## src/rtl/fm_period_demod.sv

```systemverilog
// Period demodulator for an offset-binary sine carrier: hysteretic rising-crossing
// detection, accepted-sample counting across 2**AVG_LOG2 periods, and loss-of-signal.
module fm_period_demod #(
   parameter int SINE_WIDTH  = 7,
   parameter int HYST        = 4,
   parameter int AVG_LOG2    = 4,
   parameter int COUNT_WIDTH = 16,
   parameter int TIMEOUT     = 4096
) (
   input  logic                   clk,
   input  logic                   reset,
   input  logic                   enable,
   input  logic                   sample_valid,
   input  logic [SINE_WIDTH-1:0]  sample,
   output logic [COUNT_WIDTH-1:0] period_sum,
   output logic                   period_valid,
   output logic                   signal_lost,
   output logic                   crossing
);

   localparam int MID  = 2 ** (SINE_WIDTH - 1);
   localparam int NWIN = 2 ** AVG_LOG2;

   localparam logic signed [SINE_WIDTH:0] MID_S      = MID;
   localparam logic signed [SINE_WIDTH:0] HYST_S     = HYST;
   localparam logic signed [SINE_WIDTH:0] NEG_HYST_S = -HYST;
   localparam logic [COUNT_WIDTH-1:0]     TIMEOUT_C  = COUNT_WIDTH'(TIMEOUT);
   localparam logic [AVG_LOG2:0]          NWIN_C     = (AVG_LOG2 + 1)'(NWIN);

   // A hysteresis band reaching the rails would make every crossing unreachable.
   if (HYST >= MID - 1) begin : g_bad_hyst
      $error("fm_period_demod: HYST must be below 2**(SINE_WIDTH-1)-1");
   end
   if (longint'(TIMEOUT) >= (longint'(1) << COUNT_WIDTH)) begin : g_bad_timeout
      $error("fm_period_demod: TIMEOUT must fit in COUNT_WIDTH bits");
   end

   typedef enum logic {
      SEEK    = 1'b0,
      MEASURE = 1'b1
   } state_t;

   state_t                   r_state;
   logic                     r_armed;
   logic [COUNT_WIDTH-1:0]   r_count;
   logic [AVG_LOG2:0]        r_ncross;
   logic [COUNT_WIDTH-1:0]   r_period_sum;
   logic                     r_period_valid;
   logic                     r_signal_lost;
   logic                     r_crossing;

   logic signed [SINE_WIDTH:0] w_s;
   logic                       w_accept;
   logic                       w_below;
   logic                       w_above;
   logic                       w_cross;
   logic [COUNT_WIDTH-1:0]     w_count_inc;
   logic [AVG_LOG2:0]          w_ncross_inc;
   logic                       w_complete;
   logic                       w_timeout;

   assign w_s          = $signed({1'b0, sample}) - MID_S;
   assign w_accept     = enable && sample_valid;
   assign w_below      = w_s < NEG_HYST_S;
   assign w_above      = w_s > HYST_S;
   assign w_cross      = r_armed && w_above;
   assign w_count_inc  = r_count + 1'b1;
   assign w_ncross_inc = r_ncross + 1'b1;
   assign w_complete   = (r_state == MEASURE) && w_cross && (w_ncross_inc == NWIN_C);
   assign w_timeout    = (w_count_inc == TIMEOUT_C);

   always_ff @(posedge clk) begin
      if (reset) begin
         r_state        <= SEEK;
         r_armed        <= 1'b0;
         r_count        <= '0;
         r_ncross       <= '0;
         r_period_sum   <= '0;
         r_period_valid <= 1'b0;
         r_signal_lost  <= 1'b1;
         r_crossing     <= 1'b0;
      end else begin
         // Strobes are recomputed every cycle so they drop while enable is low.
         r_crossing     <= w_accept && w_cross;
         r_period_valid <= w_accept && w_complete;
         if (w_accept) begin
            if (w_below) begin
               r_armed <= 1'b1;
            end else if (w_cross) begin
               r_armed <= 1'b0;
            end
            case (r_state)
               SEEK: begin
                  if (w_cross) begin
                     r_state  <= MEASURE;
                     r_count  <= '0;
                     r_ncross <= '0;
                  end
               end
               MEASURE: begin
                  // The completing crossing also opens the next window.
                  if (w_complete) begin
                     r_period_sum  <= w_count_inc;
                     r_signal_lost <= 1'b0;
                     r_count       <= '0;
                     r_ncross      <= '0;
                  end else if (w_timeout) begin
                     r_state       <= SEEK;
                     r_signal_lost <= 1'b1;
                     r_count       <= '0;
                     r_ncross      <= '0;
                  end else begin
                     r_count <= w_count_inc;
                     if (w_cross) begin
                        r_ncross <= w_ncross_inc;
                     end
                  end
               end
            endcase
         end
      end
   end

   assign period_sum   = r_period_sum;
   assign period_valid = r_period_valid;
   assign signal_lost  = r_signal_lost;
   assign crossing     = r_crossing;

endmodule

```

## config.mk

```make
export PLATFORM = asap7
export DESIGN_NAME = fm_period_demod
export DESIGN_NICKNAME = d
export VERILOG_FILES = /design/src/rtl/fm_period_demod.sv
export SDC_FILE = /design/constraint.sdc
export NUM_CORES = 1
export LEC_CHECK = 0
export BUFFER_PORTS_ARGS = -buffer_cell BUFx4_ASAP7_75t_R
export CAP_MARGIN = 20
export CORE_ASPECT_RATIO = 0.5
export CORE_MARGIN = 1.5
export CORE_UTILIZATION = 50
export CORNER = TC
export CTS_BUF_LIST = BUFx8_ASAP7_75t_R
export CTS_CLUSTER_SIZE = 20
export DETAILED_ROUTE_END_ITERATION = 8
export GPL_TIMING_DRIVEN = 0
export PLACE_DENSITY = 0.75
export SLEW_MARGIN = 10
export SYNTH_ARGS = -nofsm -noshare
export SYNTH_HDL_FRONTEND = slang
export SYNTH_SLANG_ARGS = --single-unit
```

## constraint.sdc

```tcl
# times in ps, capacitances in fF
create_clock -name clk -period 460 [get_ports clk]
set_clock_uncertainty 20 [all_clocks]
set_input_delay 46 -clock clk [delete_from_list [all_inputs] [get_ports clk]]
set_output_delay 46 -clock clk [all_outputs]
set_load 1 [all_outputs]
```

### Yosys cells after proc, flatten, opt, wreduce, memory -nomap -nowiden

Index checks and enable logic that the tools add are counted.

* word-level logic and storage cells: 48
* register bits: 42

* add/sub/neg operators: 3
* multiplexer cells: 17
* $lt $le $gt $ge: 2
* equal/unequal tests: 4
* bitwise gates (word level): 1
* reduce and logical (&&, ||, !) cells: 13

Operators with widths (number)
* 2-to-1 mux 16 bit: 3
* one-hot mux 16 bit (2 select lines): 1
* 2-to-1 mux 5 bit: 4
* adder 16 x 1 -> 16 bit, second input constant: 1
* == test 16 x 13 -> 1 bit, second input constant: 1
* one-hot mux 5 bit (2 select lines): 1
* AND reduction 3 bit: 3
* > comparator 8 x 4 -> 1 bit, second input constant: 1
* less-than comparator 8 x 3 -> 1 bit, second input constant: 1
* subtractor 7 x 7 -> 8 bit, second input constant: 1
* 2-to-1 mux 1 bit: 7
* logical AND 1 bit: 6
* adder 5 x 1 -> 5 bit, second input constant: 1
* == test 5 bit, second input constant: 1
* != test 4 x 1 -> 1 bit, second input constant: 1
* AND reduction 2 bit: 2
* nonzero test 2 bit: 2
* != test 2 bit, second input constant: 1
* one-hot mux 1 bit (2 select lines): 1
* inverter 1 bit: 1

### Longest topological paths before layout

Gate-level depths: netlist of the first run.

* depth in word-level cells: 7
* depth in mapped cells: 8
* gate-level depth less buffers: 6

### Least setup slack after synthesis of the first run

No wires, ideal clock.

* path type: register to register
* start: reg r_count[3]
* end: reg r_ncross[4]
* library setup time: 6.8 ps
* data arrival time: 339.1 ps
* buffers on the path: 1
* cell stages (with the launch flop): 8
* setup slack: 94.1 ps
* cell sequence: DFFHQNx1 OR5x1 BUFx3 OR5x1 XNOR2x2 AND5x1 NOR2x1 OA211x2

* word-level cells in the longest chain between the ends: 5
* elaborated cells on any way between the ends: 7
* those cells by class: 1 x add/sub; 2 x eq/ne; 3 x mux; 1 x reduce/logical

Ends and longest elaborated chain
* start, declared: RTL line 45 `logic [COUNT_WIDTH-1:0] r_count;`
* start signal, assigned: RTL line 113 `r_count <= w_count_inc;`
* adder 16 x 1 -> 16 bit *: RTL line 67 `assign w_count_inc = r_count + 1'b1;`
* == test 16 x 13 -> 1 bit *: RTL line 70 `assign w_timeout = (w_count_inc == TIMEOUT_C);`
* 2-to-1 mux 5 bit: RTL line 107 `end else if (w_timeout) begin`
* 2-to-1 mux 5 bit: RTL line 102 `if (w_complete) begin`
* one-hot mux 5 bit (2 select lines): RTL line 92 `case (r_state)`
* end signal, assigned: RTL line 115 `r_ncross <= w_ncross_inc;`
* end, declared: RTL line 46 `logic [AVG_LOG2:0] r_ncross;`

Every way passes the cells marked *; elsewhere a longest branch is shown, timed or not.
A chain may end at the register's enable or synchronous reset.

### Worst setup path after layout of the first run

* start: reg r_count[3]
* end: reg r_ncross[2]

The elaborated chain is that of the path after synthesis.

==> results.sh, run 1 <==
export IMPL_status="completed"
export IMPL_slowest_stage="DFFHQNx1"
export IMPL_dr_total_vias=2509
export IMPL_antenna_left=0
export IMPL_critPathKind="flip-flop to flip-flop"
export IMPL_synth_seq_area_share=0.365
export IMPL_p_leak_uw=0.0409
export IMPL_yosysWarnings=1
export IMPL_layout_drive_gt1_share=0.359
export IMPL_grt_pass1_wl_um=1050
export IMPL_synth_nets=289
export IMPL_rsz0062_at_grt="no"
export IMPL_hp_class="primary input to flip-flop"
export IMPL_post_synth_cell_area_avg_um2=0.121
export IMPL_syn_area_um2=33.5
export IMPL_crit_path_frequent_cell="OR5x1"
export IMPL_drc_errors=0
export IMPL_ys_ff_latch=42
export IMPL_track_usage=0.0627
export IMPL_tightest_slew_ps=76.0
export IMPL_dpl_cell_area_um2=37.7
export IMPL_synth_largest_area_cell="DFFHQNx1"
export IMPL_grt_max_degree=14
export IMPL_clk_latency_ps=49
export IMPL_max_vdd_ir_drop_v=0.00178
export IMPL_root_buffer="BUFx8"
export IMPL_drt_pass1_iterations=2
export IMPL_crit_start="r_count[3]"
export IMPL_die_area_um2=128
export IMPL_routedWlPerCell_um=1.80
export IMPL_cts_buffer_depth=2
export IMPL_min_period_ps=389
export IMPL_cts_resized=0
export IMPL_arrival_ps=413
export IMPL_rows=21
export IMPL_powerDensity_mw_per_mm2=5010
export IMPL_p_total_uw=194
export IMPL_slew_viol_final=0
export IMPL_holdBufCountCts=0
export IMPL_numPortBuffers=29
export IMPL_core_um2=65.5
export IMPL_ios=30
export IMPL_cts_made_buffers=5
export IMPL_wl_um=643
export IMPL_synthCells=278
export IMPL_cp_required_ps=484
export IMPL_via_per_inst=7.03
export IMPL_grt_ovfl_total=0
export IMPL_gp_congestion=0.539
export IMPL_hold_viol=0
export IMPL_critPathTopFamily="compound AO/OA/AOI/OAI gates"
export IMPL_ys_top_cells_by_area="DFFHQNx1 (37%), OA21x2 (8.5%), NOR2x1 (7.3%)"
export IMPL_syn_to_final_growth_pct=15.6
export IMPL_maxCapViolCount=0
export IMPL_post_cts_setup_buffers=0
export IMPL_synth_commonest_cells="DFFHQNx1 (42), INVx1 (41), NOR2x1 (28), OA21x2 (28), OR3x1 (17)"
export IMPL_clk_pin_slew_worst_paths_ps=16
export IMPL_worstSetupEndpointType="flip-flop"
export IMPL_dpl_worst_slack_ps=76.0
export IMPL_antenna_cells=0
export IMPL_max_freq_mhz=2570
export IMPL_nets=325
export IMPL_cp_start_kind="flip-flop"
export IMPL_grt_pass1_vias=2428
export IMPL_r2r_start="r_count[3]"
export IMPL_die_x_um=14.6
export IMPL_fin_hold_ws_ps=19.6
export IMPL_dp_hpwl_um=490
export IMPL_yosysMostFrequentCell="DFFHQNx1"
export IMPL_max_stage_delay_ps=71
export IMPL_cts_tree="built"
export IMPL_synth_async_sr_flop_share=0
export IMPL_finish_instance_area_um2=38.8
export IMPL_hp_start="reset"
export IMPL_die_h_um=8.79
export IMPL_crit_chain="OR5x1, BUFx3, OR5x1, OAI21x1, AOI211x1, OA211x2, AO221x1"
export IMPL_yosys_area_top_type_share=0.365
export IMPL_drt_initial_drc_count=73
export IMPL_cp_max_fo=8
export IMPL_fin_crit_sh=0.845
export IMPL_cts_max_level=2
export IMPL_setup_tns_ps=0
export IMPL_start_util=0.512
export IMPL_critical_path_buf_inv_count=1
export IMPL_max_slew_margin=0.762
export IMPL_fin_ws_ps=71.2
export IMPL_clkSinkCount=42
export IMPL_setup_viol_count_final=0
export IMPL_synthFlopType="DFFHQNx1"
export IMPL_synth_cell_types=28
-- report_power, final --
| part | switching [uW] | total [uW] | internal [uW] |
|---|---|---|---|
| Combinational | 4.95 | 8.66 | 3.68 |
| Clock | 37.9 | 77.0 | 39.1 |
| Sequential | 0.205 | 109 | 108 |
-- placed cells by master (no fill, tap or decap), types with 5 or more instances in the layout --
cell type	instances
AND2x2	13
AND3x1	13
AO21x1	10
BUFx2	11
BUFx4	29
BUFx8	5
DFFHQNx1	42
INVx1	41
NAND2x1	15
NOR2x1	28
OA211x2	11
OA21x2	28
OAI21x1	6
OR3x1	17
OR4x1	9
-- cells by family after synthesis --
kind of cell,Yosys count,synth area share
AO/OA/AOI/OAI,69,0.232
XOR/XNOR,5,0.0239
buffers and inverters,55,0.0878
flip-flops,42,0.365
AND/OR/NAND/NOR,107,0.291
-- cell type report --
class | instances | area (um^2)
clock inverters | 3 | 0.190
clock buffers | 5 | 0.875
fillers | 359 | 26.7
multi-input cells | 181 | 18.4
well taps | 42 | 1.22
plain buffers | 14 | 1.15
flip-flops and latches | 42 | 12.2
repair buffers | 29 | 2.96
inverters | 41 | 1.79
-- worst reg2reg max path, delay by kind of cell (launching register included) --
family / cells / stage delay (ps)
and+or+nand+nor: 2 / 115
buffers and inverters: 1 / 27
AOI/OAI and AO/OA: 4 / 152
DFF: 1 / 71
-- path summary, 6_finish.rpt --
| kind | endpoint | slack, ps | cells past startpoint |
|---|---|---|---|
| setup / recovery | r_ncross[2] | 71 | 7 |
| setup reg to reg | r_ncross[2] | 71 | 7 |
| hold / removal | r_ncross[2] | 20 | 3 |
| hold reg to reg | period_sum[7] | 49 | 2 |
-- per-layer routing --
metal | up-vias | global-route usage | wire length (um) | share of wire
M7 | - | 0 | 0 | 0
M6 | 0 | 0 | 0 | 0
M5 | 0 | 0.0191 | 27 | 0.042
M4 | 36 | 0.0161 | 43 | 0.067
M3 | 125 | 0.126 | 304 | 0.47
M2 | 1339 | 0.143 | 268 | 0.42
M1 | 1009 | - | - | -
-- state kept, by name, summed over array words and instances, names as in the netlist --
name and flops:
crossing 1, period_sum 16, period_valid 1, r_armed 1, r_count 16, r_ncross 5
r_state 1, signal_lost 1
-- metrics by stage --
step / utilization / std cells
5_1_grt: 0.592 / 357
3_3_place_gp: 0.576 / 349
6_report: 0.592 / 357
2_1_floorplan: - / 278
3_5_place_dp: 0.576 / 349
4_1_cts: 0.592 / 357
Power figures use the tool's default switching activity.
==> inputs of run 2 (changes only) <==
- clock period: 460 -> 390 ps (I/O delays scaled with it)
==> run 2 against run 1 <==
Combinational power increased by 20%. Sequential share of layout area shrank 0.74 points. Design area rose by 2.4%. Cell count is 2.0% higher. Via count is 2.4% higher. Maximum frequency grew 2.4%. Clock power increased by 18%. Global-route usage unchanged. Largest cell class unchanged. Highest routed layer unchanged.
==> results.sh, run 2 (synthesis gave the netlist of run 1 again) <==
export IMPL_status="completed"
export IMPL_clk_latency_ps=49
export IMPL_multiInputGateArea_um2=18.6
export IMPL_fin_hold_ws_ps=12.7
export IMPL_layout_common_cells="DFFHQNx1 (42), INVx1 (41), BUFx4 (29)"
export IMPL_start_util=0.512
export IMPL_max_slew_margin=0.791
export IMPL_track_usage=0.0627
export IMPL_drt_pass1_iterations=2
export IMPL_top_layer="M5"
export IMPL_critPathKind="flip-flop to flip-flop"
export IMPL_dr_total_vias=2570
export IMPL_numPortBuffers=29
export IMPL_cts_max_level=2
export IMPL_core_um2=65.5
export IMPL_syn_to_final_growth_pct=18.4
export IMPL_hold_viol=0
export IMPL_max_stage_delay_ps=63
export IMPL_instances_no_fill=364
export IMPL_drc_errors=0
export IMPL_die_h_um=8.79
export IMPL_wl_um=660
export IMPL_tightest_slew_ps=66.9
export IMPL_p_leak_uw=0.0429
export IMPL_max_vdd_ir_drop_v=0.00212
export IMPL_placedCellCount=349
export IMPL_routedWlPerCell_um=1.81
export IMPL_worstSetupEndpointType="flip-flop"
export IMPL_m4_length_um=43
export IMPL_powerDensity_mw_per_mm2=5780
export IMPL_cts_buffer_depth=2
export IMPL_dpl_worst_slack_ps=5.97
export IMPL_rsz0062_at_grt="yes"
export IMPL_min_period_ps=380
export IMPL_p_seq_frac=0.558
export IMPL_p_int_uw=179
export IMPL_dp_hpwl_um=490
export IMPL_grt_pass1_wl_um=1050
export IMPL_cts_made_buffers=5
export IMPL_die_x_um=14.6
export IMPL_die_area_um2=128
export IMPL_p_sw_uw=51.1
export IMPL_grt_pass1_vias=2428
export IMPL_crit_chain="BUFx6f, OR5x1, BUFx6f, OR5x1, OAI21x1, AOI211x1, BUFx3, AND2x2, AO221x1"
export IMPL_switching_share=0.222
export IMPL_nets=332
export IMPL_p_clk_frac=0.396
export IMPL_regArea_um2=12.2
export IMPL_final_common_cell="DFFHQNx1"
export IMPL_fin_ws_ps=10.5
export IMPL_ios=30
export IMPL_rows=21
export IMPL_cp_max_fo=8
export IMPL_maxCapViolCount=0
export IMPL_arrival_ps=403
export IMPL_antenna_left=0
export IMPL_slowest_stage="OR5x1"
export IMPL_grt_ovfl_total=0
export IMPL_via_per_inst=7.06
export IMPL_wl_m2_um=272
export IMPL_drt_initial_drc_count=74
export IMPL_fin_crit_sh=0.973
export IMPL_max_freq_mhz=2630
export IMPL_hp_class="primary input to flip-flop"
export IMPL_slew_viol_final=0
export IMPL_cp_required_ps=414
export IMPL_root_buffer="BUFx8"
export IMPL_p_total_uw=230
export IMPL_clk_pin_slew_worst_paths_ps=18
export IMPL_grt_max_degree=14
export IMPL_combPwrFrac=0.046
export IMPL_gp_congestion=0.539
export IMPL_clkSinkCount=42
export IMPL_layout_drive_gt1_share=0.379
export IMPL_wl_m3_um=317
export IMPL_setup_viol_count_final=0
export IMPL_cts_tree="built"
export IMPL_cp_start_kind="flip-flop"
export IMPL_n_fill_cell=358
export IMPL_antenna_cells=0
run 2: cell count changes in the layout (fill, tap and decap cells not counted), sizes merged:
cell  change
BUF       +7
run 2: power groups by stage:
stage / logic [uW] / registers (uW) / clock network (uW)
finish: 10.4 / 128 / 91.0
global route: 11.0 / 128 / 96.0
CTS: 10.2 / 128 / 92.0
detailed placement: 10.2 / 133 / 0
global placement: 10.1 / 133 / 0
floorplan: 5.69 / 133 / 0
run 2: timing repair:
action	CTS	global route
gates resized for setup	0	4
endpoints found under the setup margin	0	4
hold buffers	0	0
setup buffers	0	7
run 2: metrics by stage:
stage	util	area, um^2	TNS (ps)
4_1_cts	0.592	38.8	0
6_report	0.606	39.7	0
3_3_place_gp	0.576	37.7	0
2_1_floorplan	-	33.5	0
5_1_grt	0.606	39.7	-0.228
3_5_place_dp	0.576	37.7	0
run 2: cell type report:
class,count,area share
Clock buffer,5,0.0220
Tap cell,42,0.0308
Inverter,41,0.0451
Clock inverter,3,0.00477
Buffer,14,0.0312
Sequential cell,42,0.308
Timing Repair Buffer,36,0.0899
Multi-Input combinational cell,181,0.468
run 2: final timing paths:
path	endpoint	startpoint	slack (ps)	depth (start not counted)
setup / recovery	r_ncross[2]	r_count[0]	10	9
hold / removal	r_ncross[2]	reset	13	3
setup reg to reg	r_ncross[2]	r_count[0]	10	9
hold reg to reg	period_sum[7]	period_sum[7]	50	2
run 2: per-layer routing:
| metal | global-route usage | vias up |
|---|---|---|
| M6 | 0 | 0 |
| M3 | 0.126 | 125 |
| M5 | 0.0191 | 0 |
| M7 | 0 | - |
| M1 | - | 1023 |
| M4 | 0.0161 | 34 |
| M2 | 0.143 | 1388 |
run 2: critical path: cells and delay by family, from the launching register on:
family                 cells  cell delay, ps
buffers and inverters      3              80
flip-flops                 1              54
AO/OA/AOI/OAI              3              84
AND/OR/NAND/NOR            3             134
